==> src/rtl/mips_multicycle_fsm.sv <==
// Multicycle MIPS control sequencer: phase state register, memory-latency stretching,
// and Moore-decoded datapath enables/selects (branch pc_write is the only Mealy output).
`timescale 1ns/1ps
module mips_multicycle_fsm #(
  parameter int unsigned MEM_LATENCY = 2
) (
  input  logic       clk,
  input  logic       rstb,
  input  logic [5:0] opcode,
  input  logic [5:0] funct,
  input  logic       alu_zero,
  output logic       pc_write,
  output logic       ir_write,
  output logic       reg_write,
  output logic       reg_dst,
  output logic       mem_to_reg,
  output logic       i_or_d,
  output logic       mem_wr_ena,
  output logic       alu_src_a,
  output logic [1:0] alu_src_b,
  output logic       imm_zext,
  output logic [3:0] alu_control,
  output logic [1:0] pc_src,
  output logic [3:0] state,
  output logic       halted
);

  typedef enum logic [3:0] {
    S_FETCH    = 4'd0,
    S_DECODE   = 4'd1,
    S_MEM_ADDR = 4'd2,
    S_MEM_RD   = 4'd3,
    S_MEM_WR   = 4'd4,
    S_WB_MEM   = 4'd5,
    S_EXEC_R   = 4'd6,
    S_EXEC_I   = 4'd7,
    S_WB_ALU   = 4'd8,
    S_BRANCH   = 4'd9,
    S_JUMP     = 4'd10,
    S_HALT     = 4'd15
  } state_t;

  localparam logic [3:0] ALU_AND = 4'b0000;
  localparam logic [3:0] ALU_OR  = 4'b0001;
  localparam logic [3:0] ALU_XOR = 4'b0010;
  localparam logic [3:0] ALU_NOR = 4'b0011;
  localparam logic [3:0] ALU_ADD = 4'b0101;
  localparam logic [3:0] ALU_SUB = 4'b0110;
  localparam logic [3:0] ALU_SLT = 4'b0111;
  localparam logic [3:0] ALU_SRL = 4'b1000;
  localparam logic [3:0] ALU_SLL = 4'b1001;
  localparam logic [3:0] ALU_SRA = 4'b1010;
  localparam logic [2:0] LAT     = 3'(MEM_LATENCY);

  state_t     cur, nxt;
  logic [2:0] wait_cnt;
  logic       phase_done;
  logic       r_ok;
  logic [3:0] r_alu;
  logic [3:0] i_alu;

  assign phase_done = (wait_cnt == LAT);
  assign state      = cur;

  always_comb begin
    r_ok  = 1'b1;
    r_alu = ALU_ADD;
    unique case (funct)
      6'h20: r_alu = ALU_ADD;
      6'h22: r_alu = ALU_SUB;
      6'h24: r_alu = ALU_AND;
      6'h25: r_alu = ALU_OR;
      6'h26: r_alu = ALU_XOR;
      6'h27: r_alu = ALU_NOR;
      6'h2a: r_alu = ALU_SLT;
      6'h00: r_alu = ALU_SLL;
      6'h02: r_alu = ALU_SRL;
      6'h03: r_alu = ALU_SRA;
      default: r_ok = 1'b0;
    endcase
    i_alu = ALU_ADD;
    case (opcode)
      6'h0a:   i_alu = ALU_SLT;
      6'h0c:   i_alu = ALU_AND;
      6'h0d:   i_alu = ALU_OR;
      6'h0e:   i_alu = ALU_XOR;
      default: i_alu = ALU_ADD;
    endcase
  end

  // wait_cnt restarts on every state change and saturates while a phase is held
  always_ff @(posedge clk or negedge rstb) begin
    if (!rstb) begin
      cur      <= S_FETCH;
      wait_cnt <= '0;
    end else begin
      cur <= nxt;
      if (nxt != cur)
        wait_cnt <= '0;
      else if (wait_cnt != '1)
        wait_cnt <= wait_cnt + 3'd1;
    end
  end

  always_comb begin
    nxt = cur;
    case (cur)
      S_FETCH:  if (phase_done) nxt = S_DECODE;
      S_DECODE: begin
        case (opcode)
          6'h00:                             nxt = S_EXEC_R;
          6'h23, 6'h2b:                      nxt = S_MEM_ADDR;
          6'h04, 6'h05:                      nxt = S_BRANCH;
          6'h08, 6'h0a, 6'h0c, 6'h0d, 6'h0e: nxt = S_EXEC_I;
          6'h02, 6'h03:                      nxt = S_JUMP;
          default:                           nxt = S_HALT;
        endcase
      end
      S_EXEC_R:   nxt = r_ok ? S_WB_ALU : S_HALT;
      S_EXEC_I:   nxt = S_WB_ALU;
      S_MEM_ADDR: nxt = (opcode == 6'h2b) ? S_MEM_WR : S_MEM_RD;
      S_MEM_RD:   if (phase_done) nxt = S_WB_MEM;
      S_MEM_WR, S_WB_MEM, S_WB_ALU, S_BRANCH, S_JUMP: nxt = S_FETCH;
      default:    nxt = S_HALT;
    endcase
  end

  always_comb begin
    pc_write    = 1'b0;
    ir_write    = 1'b0;
    reg_write   = 1'b0;
    reg_dst     = 1'b0;
    mem_to_reg  = 1'b0;
    i_or_d      = 1'b0;
    mem_wr_ena  = 1'b0;
    alu_src_a   = 1'b0;
    alu_src_b   = 2'b00;
    imm_zext    = 1'b0;
    alu_control = ALU_ADD;
    pc_src      = 2'b00;
    halted      = 1'b0;
    case (cur)
      S_FETCH: begin
        alu_src_b = 2'b01;
        ir_write  = phase_done;
        pc_write  = phase_done;
      end
      S_DECODE:   alu_src_b = 2'b11;
      S_MEM_ADDR: begin
        alu_src_a = 1'b1;
        alu_src_b = 2'b10;
      end
      S_MEM_RD: i_or_d = 1'b1;
      S_MEM_WR: begin
        i_or_d     = 1'b1;
        mem_wr_ena = 1'b1;
      end
      S_WB_MEM: begin
        reg_write  = 1'b1;
        mem_to_reg = 1'b1;
      end
      S_EXEC_R: begin
        alu_src_a   = 1'b1;
        alu_control = r_alu;
      end
      S_EXEC_I: begin
        alu_src_a   = 1'b1;
        alu_src_b   = 2'b10;
        alu_control = i_alu;
        imm_zext    = (opcode == 6'h0c) || (opcode == 6'h0d) || (opcode == 6'h0e);
      end
      S_WB_ALU: begin
        reg_write = 1'b1;
        reg_dst   = (opcode == 6'h00);
      end
      S_BRANCH: begin
        alu_src_a   = 1'b1;
        alu_control = ALU_SUB;
        pc_src      = 2'b01;
        pc_write    = (opcode == 6'h04) ? alu_zero : !alu_zero;
      end
      S_JUMP: begin
        pc_src   = 2'b10;
        pc_write = 1'b1;
      end
      S_HALT:  halted = 1'b1;
      default: halted = 1'b1;
    endcase
  end

endmodule
==> config.mk <==
export PLATFORM = asap7
export DESIGN_NAME = mips_multicycle_fsm
export DESIGN_NICKNAME = d
export VERILOG_FILES = /design/src/rtl/mips_multicycle_fsm.sv
export SDC_FILE = /design/constraint.sdc
export NUM_CORES = 1
export LEC_CHECK = 0
export BUFFER_PORTS_ARGS = -buffer_cell BUFx4_ASAP7_75t_R
export CAP_MARGIN = 20
export CELL_PAD_IN_SITES_DETAIL_PLACEMENT = 1
export CELL_PAD_IN_SITES_GLOBAL_PLACEMENT = 2
export CORE_MARGIN = 0.5
export CORE_UTILIZATION = 27
export CORNER = TC
export DETAILED_ROUTE_END_ITERATION = 10
export PLACE_DENSITY = 0.82
export SLEW_MARGIN = 15
export SYNTH_ARGS = -nofsm -noshare
export SYNTH_HDL_FRONTEND = slang
export SYNTH_SLANG_ARGS = --single-unit
==> constraint.sdc <==
# times in ps, capacitances in fF
create_clock -name clk -period 295 [get_ports clk]
set_input_delay 44.25 -clock clk [delete_from_list [all_inputs] [get_ports clk]]
set_output_delay 44.25 -clock clk [all_outputs]
set_load 0.5 [all_outputs]
# After elaboration in Yosys (flattened, before gate mapping)
# Index checks and enable logic that the tools add are counted.
# W data, S select, Z words.
# word_totals
output_inout_bits	22
ff_bits	7
in_bits	15
# classes
addsub	1
eq_ne	33
muxes	25
reduce_logical	18
# op_table
op	n
$eq A6 B6 Y1 const B	9
$pmux W4 S9	1
$eq A6 B4 Y1 const B	5
$pmux W4 S7	1
$eq A6 B2 Y1 const B	4
$pmux W4 S5	1
$eq A4 B3 Y1 const B	4
$eq A4 B4 Y1 const B	3
$eq A6 B3 Y1 const B	2
$logic_not A6 Y1	2
$mux W3	4
$pmux W3 S4	1
$pmux W4 S3	1
$reduce_or A2 Y1	6
$mux W1	11
$reduce_or A11 Y1	1
$reduce_or A10 Y1	1
$reduce_or A5 Y1	2
$eq A4 B2 Y1 const B	2
$mux W4	2
$pmux W2 S3	1
$eq A4 B1 Y1 const B	1
$logic_not A4 Y1	1
$ne A4 B4 Y1	1
other kinds (9)	10

# Depth between registers and ports, before layout
# Gate-level depths: netlist (run 1).
# depth
word_depth	7
ltp_mapped	8
ltp_nobuf	7

# Worst setup path before layout (run 1)
# OpenSTA, ideal clock, no wires.
# synth_path
kind	reg-to-reg
startpoint	register cur[0] (netlist: state[0])
endpoint	register wait_cnt[1]
slack_ps	-11.5
n_path_buf	1
arrival_time_ps	284.8
stages_incl_launch_ff	8
period_less_slack_ps	306.5
t_required_ps	273.3
setup_time_ps	21.7
cell_sequence	DFFASRHQNx1 -> BUFx2 -> NOR2x1 -> AO21x1 -> OR4x1 -> OAI21x1 -> AND4x1 -> AND4x2
# synth_via
elab_chain_len	5
elab_cells_between_ends	18
classes_between	11 x eq/ne; 4 x mux; 3 x reduce/logical
# synth_lines
element	line_no	rtl
from (decl)	55	state_t cur, nxt;
from (signal assigned)	97	cur <= nxt;
$eq A4 B4 Y1 or $eq A4 B3 Y1 (tied branches)	107	case (cur)
$reduce_or A5 Y1	107	
$pmux W4 S7	107	
$ne A4 B4 Y1 (*)	98	if (nxt != cur)
$mux W3 or $reduce_bool A2 Y1 (tied branches)	-	
to (signal assigned)	101	wait_cnt <= wait_cnt + 3'd1;
to (decl)	56	logic [2:0] wait_cnt;
# Mark *: on every way between the ends. The rest lies on a longest branch, timed or not.
# A chain may end at the register's enable or synchronous reset.

# Worst setup path after layout (run 1)
# layout_path
startpoint	register cur[1] (netlist: state[1])
endpoint	register wait_cnt[1]
# Same word-level chain as after synthesis.

==> flow_summary.ini, run 1 <==
[status]
outcome = complete, but fails checks
violations = negative setup slack

[finish]
share_of_cells_above_drive_strength_1_pct = 53.6
final_common_cell = BUFx3_ASAP7_75t_R
nFillCells = 450
stdcell_count = 308
design.final.nets = 268
finish.instance_area_um2 = 27.5
diodes = 0
layout.cells.most_common_list = BUFx3_ASAP7_75t_R, BUFx4_ASAP7_75t_R, INVx1_ASAP7_75t_R
core_util_final_pct = 47.8
flow.area_growth_from_synthesis_pct = 71.5

[critical_path]
critPathCaptureType = flop
maximum_fanout_along_the_worst_path = 3
launching_point_of_the_worst_reg2reg_path = state[1]$_DFF_PN0_
cp_num_buf_inv = 3
setup.worst_path.start_class = flop
critPathLaunch = state[1]$_DFF_PN0_
cpPeakStageDelay_ps = 66
timing_worst_setup_path_type = flop to flop
cp.arrival_ps = 338
critPathSlowestCell = DFFASRHQNx1_ASAP7_75t_R
cp.required_ps = 313
critical_path.top_delay_family = simple AND/OR/NAND/NOR gates
cpMostUsedCell = BUFx3_ASAP7_75t_R
critical_path.cell_chain = BUFx3, BUFx6f, AND4x1, BUFx3, OA211x2, OR4x1, NAND2x1, AO21x1, AND4x2

[routing]
drt_pre_antenna_iters = 2
route.detailed.vias_per_inst = 5.87
routedWlPerCell_um = 1.56
route.vias.total = 1807
wirelength_um = 480
final_antenna_net_count = 0
remaining_drc_errors = 0
number_of_drc_markers_in_iteration_0 = 29

[cts]
clkTransAtPathRegs_ps = 14
cts.root.buffer_cell = BUFx2_ASAP7_75t_R
depth_of_the_cts_h_tree = 1
cts.sink_count = 7
holdBufCountCts = 0
inserted_clock_buffers = 3
clock_tree_from_tritoncts = built
insertion_delay_ps = 37
ctsLongestPathBuffers = 2

[grt]
grt_first_pass_wirelength_um = 787
first_global_vias = 1795
grt_max_degree = 10
grt_overflow_total = 0
gr-usage-all-layers_pct = 7.93

[power]
ir_drop_uv = 1040
static-leakage-power_nw = 36.1
powerDensity_nw_per_um2 = 2660

[hold_path]
worstHoldPathType = input port to async pin

[synthesis]
unique_masters_post_synth = 24
syn-mean-instance-area_um2 = 0.0996
ys_top_cells_by_area = DFFASRHQNx1_ASAP7_75t_R, AND3x1_ASAP7_75t_R, OR3x1_ASAP7_75t_R
synth_largest_type_area_fraction_pct = 16.5
mappedNetlistArea_um2 = 16.0
synth_seq_area_share_pct = 16.5
ys_ff_latch = 7
yosys_warnings = 1
synth_top_cell_by_area = DFFASRHQNx1_ASAP7_75t_R
post_synth_inst_count = 161

[placed_design]
detailed_place.area_um2 = 24.7
numPlacedInstances = 290
dp_hpwl_um = 375
placement.io_buffers = 36
globalplace.congestion = 0.501

[timing]
max_slew_margin_pct = 82.6
rsz_0062_raised_after_global_routing = yes
final_number_of_setup_violating_endpoints = 12
finalHoldViolCount = 0
period_share_pct = 108
finalMaxSlewViolations = 0
finalClockSkew_ps = 1.93
worst_pin_slew_ps = 55.7
fmax_ghz = 3.13
final_critical_path_setup_slack_ps = -24.9
finalCriticalPeriod_ps = 320
setup_total_negative_slack_ps = -163

[die]
design.portCount = 37
placeableCoreArea_um2 = 57.6
floorplan.die_area_um2 = 75.8
initial_utilization_pct = 27.9
die-width_um = 8.71
placement_rows = 28
chipHeight_um = 8.71

[job]
maxCapViolations = 0
==> final timing paths <==
check,slack (ps),to,cells past startpoint
max,-25,wait_cnt[1]$_DFFE_PN0P_,9
min in group clk,70,state[0]$_DFF_PN0_,3
max in group asynchronous,276,wait_cnt[1]$_DFFE_PN0P_,1
min reg2reg,82,wait_cnt[1]$_DFFE_PN0P_,2
max reg2reg,-25,wait_cnt[1]$_DFFE_PN0P_,9
min,4,state[3]$_DFF_PN0_,1
==> per-stage QoR <==
stage | power (mW) | hold WS, ps | setup slack [ps]
2_1_floorplan | 0.0371 | 23.1 | -5.77
3_3_place_gp | 0.0500 | 45.2 | -37.1
3_5_place_dp | 0.0502 | 45.4 | -40.6
4_1_cts | 0.0736 | 3.85 | -28.4
5_1_grt | 0.0763 | 2.03 | -31.9
6_report | 0.0732 | 4.23 | -24.9
==> timing repair <==
action                     4_1_cts  5_1_grt
gates resized for setup         25       11
pin swaps                       29       12
setup buffers                   13        1
setup endpoints to repair       11       13
hold endpoints to repair         0        0
==> metal layers <==
layer  wire length, µm  track usage [%]  up-vias
M7                   0                0        -
M6                   0                0        0
M5                  10            0.905        0
M4                  28             2.06       12
M3                 259             18.1       62
M2                 181             16.7      988
M1                   -                -      745
==> Yosys cell counts <==
cell,count
OAI21x1_ASAP7_75t_R,4
AND4x2_ASAP7_75t_R,1
DFFASRHQNx1_ASAP7_75t_R,7
TIEHIx1_ASAP7_75t_R,1
BUFx3_ASAP7_75t_R,1
AND5x1_ASAP7_75t_R,1
NAND2x1_ASAP7_75t_R,7
BUFx2_ASAP7_75t_R,12
AOI211x1_ASAP7_75t_R,3
OA21x2_ASAP7_75t_R,10
AOI21x1_ASAP7_75t_R,1
AND4x1_ASAP7_75t_R,9
OR4x1_ASAP7_75t_R,6
INVx2_ASAP7_75t_R,1
OR2x2_ASAP7_75t_R,8
AND3x1_ASAP7_75t_R,17
AND2x2_ASAP7_75t_R,7
AO21x1_ASAP7_75t_R,10
OR3x1_ASAP7_75t_R,17
NOR2x1_ASAP7_75t_R,6
OA211x2_ASAP7_75t_R,5
AO32x1_ASAP7_75t_R,1
INVx1_ASAP7_75t_R,22
OR5x1_ASAP7_75t_R,4
==> registers in the layout, summed over array words and instances (netlist names) <==
| name | count |
|---|---|
| wait_cnt | 3 |
| state | 4 |
==> cell families (layout without fill, tap and decap cells) <==
| family | Yosys count | after routing | share of synthesized area [%] |
|---|---|---|---|
| AO/OA/AOI/OAI | 34 | 34 | 23.1 |
| buffers and inverters | 36 | 121 | 12.4 |
| flip-flops | 7 | 7 | 16.5 |
| other | 1 | 7 | 0.273 |
| AND/OR/NAND/NOR | 83 | 83 | 47.7 |
==> report_power, final <==
group | switching (mW) | internal (mW) | total (mW) | leakage, nW
clock network | 0.00976 | 0.0136 | 0.0234 | 0.273
logic | 0.0116 | 0.0140 | 0.0257 | 34.3
registers | 0 | 0.0241 | 0.0241 | 1.45
total | 0.0214 | 0.0517 | 0.0732 | 36.1
==> layout make-up <==
| cell class | instances | area, µm² | share of cell area, % |
|---|---|---|---|
| timing repair buffer | 94 | 9.80 | 35.6 |
| multi-input combinational | 117 | 11.8 | 42.8 |
| tap | 56 | 1.63 | 5.94 |
| sequential | 7 | 2.65 | 9.65 |
| tie | 7 | 0.306 | 1.11 |
| clock buffer | 4 | 0.292 | 1.06 |
| inverter | 23 | 1.05 | 3.82 |
Power figures use the tool's default switching activity.
==> inputs of run 2 (changes only) <==
Settings changed: TNS_END_PERCENT set to 10.
==> flow_summary.ini, run 2 (same netlist as run 1, synthesis figures left out) <==
[critical_path]
cp.arrival_ps = 340
maximum_fanout_along_the_worst_path = 4
cp.required_ps = 314
setup.worst_path.start_class = flop
critical_path.cell_chain = BUFx3, BUFx6f, AND4x1, BUFx3, OA211x2, OR4x1, NAND2x1, AO21x1, AND4x2
critPathSlowestCell = DFFASRHQNx1_ASAP7_75t_R
timing_worst_setup_path_type = flop to flop
cpMostUsedCell = BUFx3_ASAP7_75t_R
cpPeakStageDelay_ps = 66
critPathCaptureType = flop

[finish]
diodes = 0
layout.cells.most_common_list = BUFx3_ASAP7_75t_R, BUFx4_ASAP7_75t_R, INVx1_ASAP7_75t_R
core_util_final_pct = 45.8
design.final.nets = 262
final_common_cell = BUFx3_ASAP7_75t_R
share_of_cells_above_drive_strength_1_pct = 52.0
largest_reg_flops = 4
flow.area_growth_from_synthesis_pct = 64.5

[cts]
inserted_clock_buffers = 3
cts.sink_count = 7
cts.root.buffer_cell = BUFx2_ASAP7_75t_R
insertion_delay_ps = 37
ctsLongestPathBuffers = 2
depth_of_the_cts_h_tree = 1
clock_tree_from_tritoncts = built
clkTransAtPathRegs_ps = 14

[die]
die-width_um = 8.71
placeableCoreArea_um2 = 57.6
floorplan.die_area_um2 = 75.8
placement_rows = 28
initial_utilization_pct = 27.9
design.portCount = 37
chipHeight_um = 8.71

[placed_design]
globalplace.congestion = 0.501
dp_hpwl_um = 375
placement.io_buffers = 36
dp_worst_setup_slack_ps = -40.6

[timing]
finalClockSkew_ps = 1.94
worst_pin_slew_ps = 53.9
final_number_of_setup_violating_endpoints = 10
finalCriticalPeriod_ps = 322
rsz_0062_raised_after_global_routing = yes
fmax_ghz = 3.11
final_critical_path_setup_slack_ps = -26.6
period_share_pct = 109
finalMaxSlewViolations = 0
finalHoldViolCount = 0
setup_total_negative_slack_ps = -173
max_slew_margin_pct = 83.2

[power]
ir_drop_uv = 1040
pwr-share-comb_pct = 35.0
report.power.total_uw = 73.1
power.net_switching_uw = 21.4
switching_share_pct = 29.3
pint_uw = 51.6
power.sequential.fraction_pct = 32.9
powerDensity_nw_per_um2 = 2770
power.share.clock_pct = 32.1
static-leakage-power_nw = 33.4

[routing]
m4_length_um = 31
routed-wl-m3_um = 244
route.vias.total = 1770
wirelength_um = 461
highest-signal-layer = M5
wirelength_m2_um = 175
remaining_drc_errors = 0
route.detailed.vias_per_inst = 5.86
final_antenna_net_count = 0
routedWlPerCell_um = 1.53
number_of_drc_markers_in_iteration_0 = 27
drt_pre_antenna_iters = 4

[grt]
grt_first_pass_wirelength_um = 761
gr-usage-all-layers_pct = 7.69
first_global_vias = 1698
grt_max_degree = 10
grt_overflow_total = 0

[job]
maxCapViolations = 0

[hold_path]
worstHoldPathType = input port to async pin

[status]
outcome = complete, but fails checks
violations = negative setup slack
run 2: path summary, 6_finish.rpt:
kind	cells after the start	slack (ps)	startpoint	endpoint
worst max-delay path	9	-27	state[1]$_DFF_PN0_	wait_cnt[1]$_DFFE_PN0P_
worst min-delay path	1	4	rstb	state[3]$_DFF_PN0_
worst max register to register	9	-27	state[1]$_DFF_PN0_	wait_cnt[1]$_DFFE_PN0P_
worst min register to register	2	83	wait_cnt[0]$_DFFE_PN0P_	wait_cnt[1]$_DFFE_PN0P_
max in group asynchronous	1	276	rstb	wait_cnt[1]$_DFFE_PN0P_
min in group clk	3	70	funct[4]	state[0]$_DFF_PN0_
run 2: worst max-delay path, delay by kind of cell, from the launching register on:
kind / cells / cell delay (ps)
buffers and inverters: 3 / 69
DFF: 1 / 66
and+or+nand+nor: 4 / 104
AOI/OAI and AO/OA: 2 / 63
run 2: timing repair:
item / 4_1_cts / 5_1_grt
setup buffers: 8 / 0
hold buffers: 0 / 0
setup endpoints to repair: 11 / 14
pin swaps: 14 / 5
gates resized for setup: 13 / 5
run 2: power by group through the flow:
stage               registers, mW  clock network [mW]  logic (mW)
finish                     0.0241              0.0234      0.0256
global route               0.0240              0.0254      0.0268
CTS                        0.0241              0.0238      0.0256
detailed placement         0.0246                   0      0.0255
global placement           0.0246                   0      0.0254
floorplan                  0.0246                   0      0.0125
run 2: stage by stage:
| stage | instances | hold slack (ps) | cell area [µm²] |
|---|---|---|---|
| final | 302 | 3.95 | 26.4 |
| after global routing | 302 | 2.03 | 26.4 |
| after floorplan | 167 | 23.1 | 16.3 |
| after global placement | 290 | 45.2 | 24.7 |
| after CTS | 302 | 3.85 | 26.2 |
| after detailed placement | 290 | 45.4 | 24.7 |
run 2: per-layer routing:
| layer | GRT usage [%] | vias to the layer above |
|---|---|---|
| M3 | 16.7 | 76 |
| M5 | 0.905 | 0 |
| M6 | 0 | 0 |
| M7 | 0 | - |
| M4 | 2.06 | 12 |
| M2 | 17.1 | 949 |
| M1 | - | 733 |
run 2: area by class of cell:
class	instances	area, µm²
fillers	451	31.2
multi-input cells	117	11.5
repair buffers	88	8.92
flip-flops and latches	7	2.65
well taps	56	1.63
inverters	23	1.04
tie cells	7	0.306
clock buffers	4	0.292
==> inputs of run 3 (changes only) <==
Settings changed: SETUP_SLACK_MARGIN set to 50.0.
==> flow_summary.ini, run 3 (same netlist as run 1, synthesis figures left out) <==
[critical_path]
critPathSlowestCell = DFFASRHQNx1_ASAP7_75t_R
critical_path.cell_chain = BUFx3, BUFx6f, AND4x1, OA211x2, OR4x1, OAI21x1, AND4x1, AND4x2
maximum_fanout_along_the_worst_path = 3
cp.arrival_ps = 341
cp.required_ps = 314
cpMostUsedCell = AND4x1_ASAP7_75t_R
setup.worst_path.start_class = flop
cp_num_buf_inv = 2
timing_worst_setup_path_type = flop to flop
critical_path.top_delay_family = simple AND/OR/NAND/NOR gates
critPathCaptureType = flop
cpPeakStageDelay_ps = 66

[cts]
clkTransAtPathRegs_ps = 15
inserted_clock_buffers = 3
clock_tree_from_tritoncts = built
depth_of_the_cts_h_tree = 1
cts.sink_count = 7
ctsLongestPathBuffers = 2
insertion_delay_ps = 37
cts.root.buffer_cell = BUFx2_ASAP7_75t_R

[finish]
layout.cells.most_common_list = BUFx3_ASAP7_75t_R, BUFx4_ASAP7_75t_R, INVx1_ASAP7_75t_R
share_of_cells_above_drive_strength_1_pct = 52.8
final-seq-area_um2 = 2.65
multi_input_comb_area_um2 = 11.8
diodes = 0
finish.instance_area_um2 = 27.0
nFillCells = 449
final_common_cell = BUFx3_ASAP7_75t_R
design.final.nets = 264
largest_reg_flops = 4
flow.area_growth_from_synthesis_pct = 68.1

[routing]
route.detailed.vias_per_inst = 5.81
final_antenna_net_count = 0
route.vias.total = 1767
wirelength_um = 464
remaining_drc_errors = 0
drt_pre_antenna_iters = 2
wirelength_m2_um = 172
m4_length_um = 33
routedWlPerCell_um = 1.53
number_of_drc_markers_in_iteration_0 = 21
routed-wl-m3_um = 249

[timing]
fmax_ghz = 3.10
final_number_of_setup_violating_endpoints = 10
period_share_pct = 109
final_critical_path_setup_slack_ps = -27.4
finalMaxSlewViolations = 0
rsz_0062_raised_after_global_routing = yes
setup_total_negative_slack_ps = -161
worst_pin_slew_ps = 54.0
finalClockSkew_ps = 2.08
finalHoldViolCount = 0
finalCriticalPeriod_ps = 322
max_slew_margin_pct = 83.1

[power]
ir_drop_uv = 1050
static-leakage-power_nw = 34.6
powerDensity_nw_per_um2 = 2720

[die]
initial_utilization_pct = 27.9
floorplan.die_area_um2 = 75.8
placeableCoreArea_um2 = 57.6
design.portCount = 37
placement_rows = 28
chipHeight_um = 8.71
die-width_um = 8.71

[placed_design]
placement.io_buffers = 36
globalplace.congestion = 0.501
dp_worst_setup_slack_ps = -40.6
detailed_place.area_um2 = 24.7
dp_hpwl_um = 375

[grt]
grt_max_degree = 10
grt_overflow_total = 0
gr-usage-all-layers_pct = 7.68
grt_first_pass_wirelength_um = 760
first_global_vias = 1702

[status]
violations = negative setup slack
outcome = complete, but fails checks

[hold_path]
worstHoldPathType = input port to async pin

[job]
maxCapViolations = 0
-- run 3: timing repair --
item                       in CTS  in global routing
resized for setup              21                  9
pin swaps                      19                 10
cloned                          0                  0
setup endpoints to repair      22                 24
hold buffers                    0                  0
setup buffers                   8                  2
-- run 3: where the power goes --
group / internal, mW / switching, mW / total, mW
Sequential: 0.0241 / 0 / 0.0241
Clock: 0.0136 / 0.00992 / 0.0235
Combinational: 0.0140 / 0.0116 / 0.0256
Total: 0.0517 / 0.0215 / 0.0732
-- run 3: cell type report --
class                      instances  area share, %
tie                                7           1.14
clock buffer                       4           1.08
timing repair buffer              90           34.3
multi-input combinational        117           43.6
tap                               56           6.06
sequential                         7           9.84
inverter                          23           3.89
-- run 3: path summary, 6_finish.rpt --
kind / startpoint / depth (start not counted) / slack, ps / end
worst max-delay path: state[1]$_DFF_PN0_ / 8 / -27 / wait_cnt[1]$_DFFE_PN0P_
worst min-delay path: rstb / 1 / 4 / state[3]$_DFF_PN0_
worst max register to register: state[1]$_DFF_PN0_ / 8 / -27 / wait_cnt[1]$_DFFE_PN0P_
worst min register to register: wait_cnt[0]$_DFFE_PN0P_ / 2 / 82 / wait_cnt[1]$_DFFE_PN0P_
max in group asynchronous: rstb / 1 / 276 / wait_cnt[1]$_DFFE_PN0P_
min in group clk: funct[4] / 3 / 70 / state[0]$_DFF_PN0_
-- run 3: metrics by stage --
step	util (%)	hold WS [ps]	instances	power, mW
floorplan	-	23.1	167	0.0371
global placement	42.9	45.2	290	0.0500
detailed placement	42.9	45.4	290	0.0502
CTS	45.9	3.85	302	0.0736
global route	46.8	2.03	304	0.0763
finish	46.8	3.73	304	0.0732
-- run 3: routing by layer --
layer	GRT usage [%]	share of wire [%]	vias to the layer above
M1	-	-	737
M2	17.1	37	949
M3	16.7	54	69
M4	2.06	7.1	12
M5	0.905	1.9	0
M6	0	0	0
M7	0	0	-
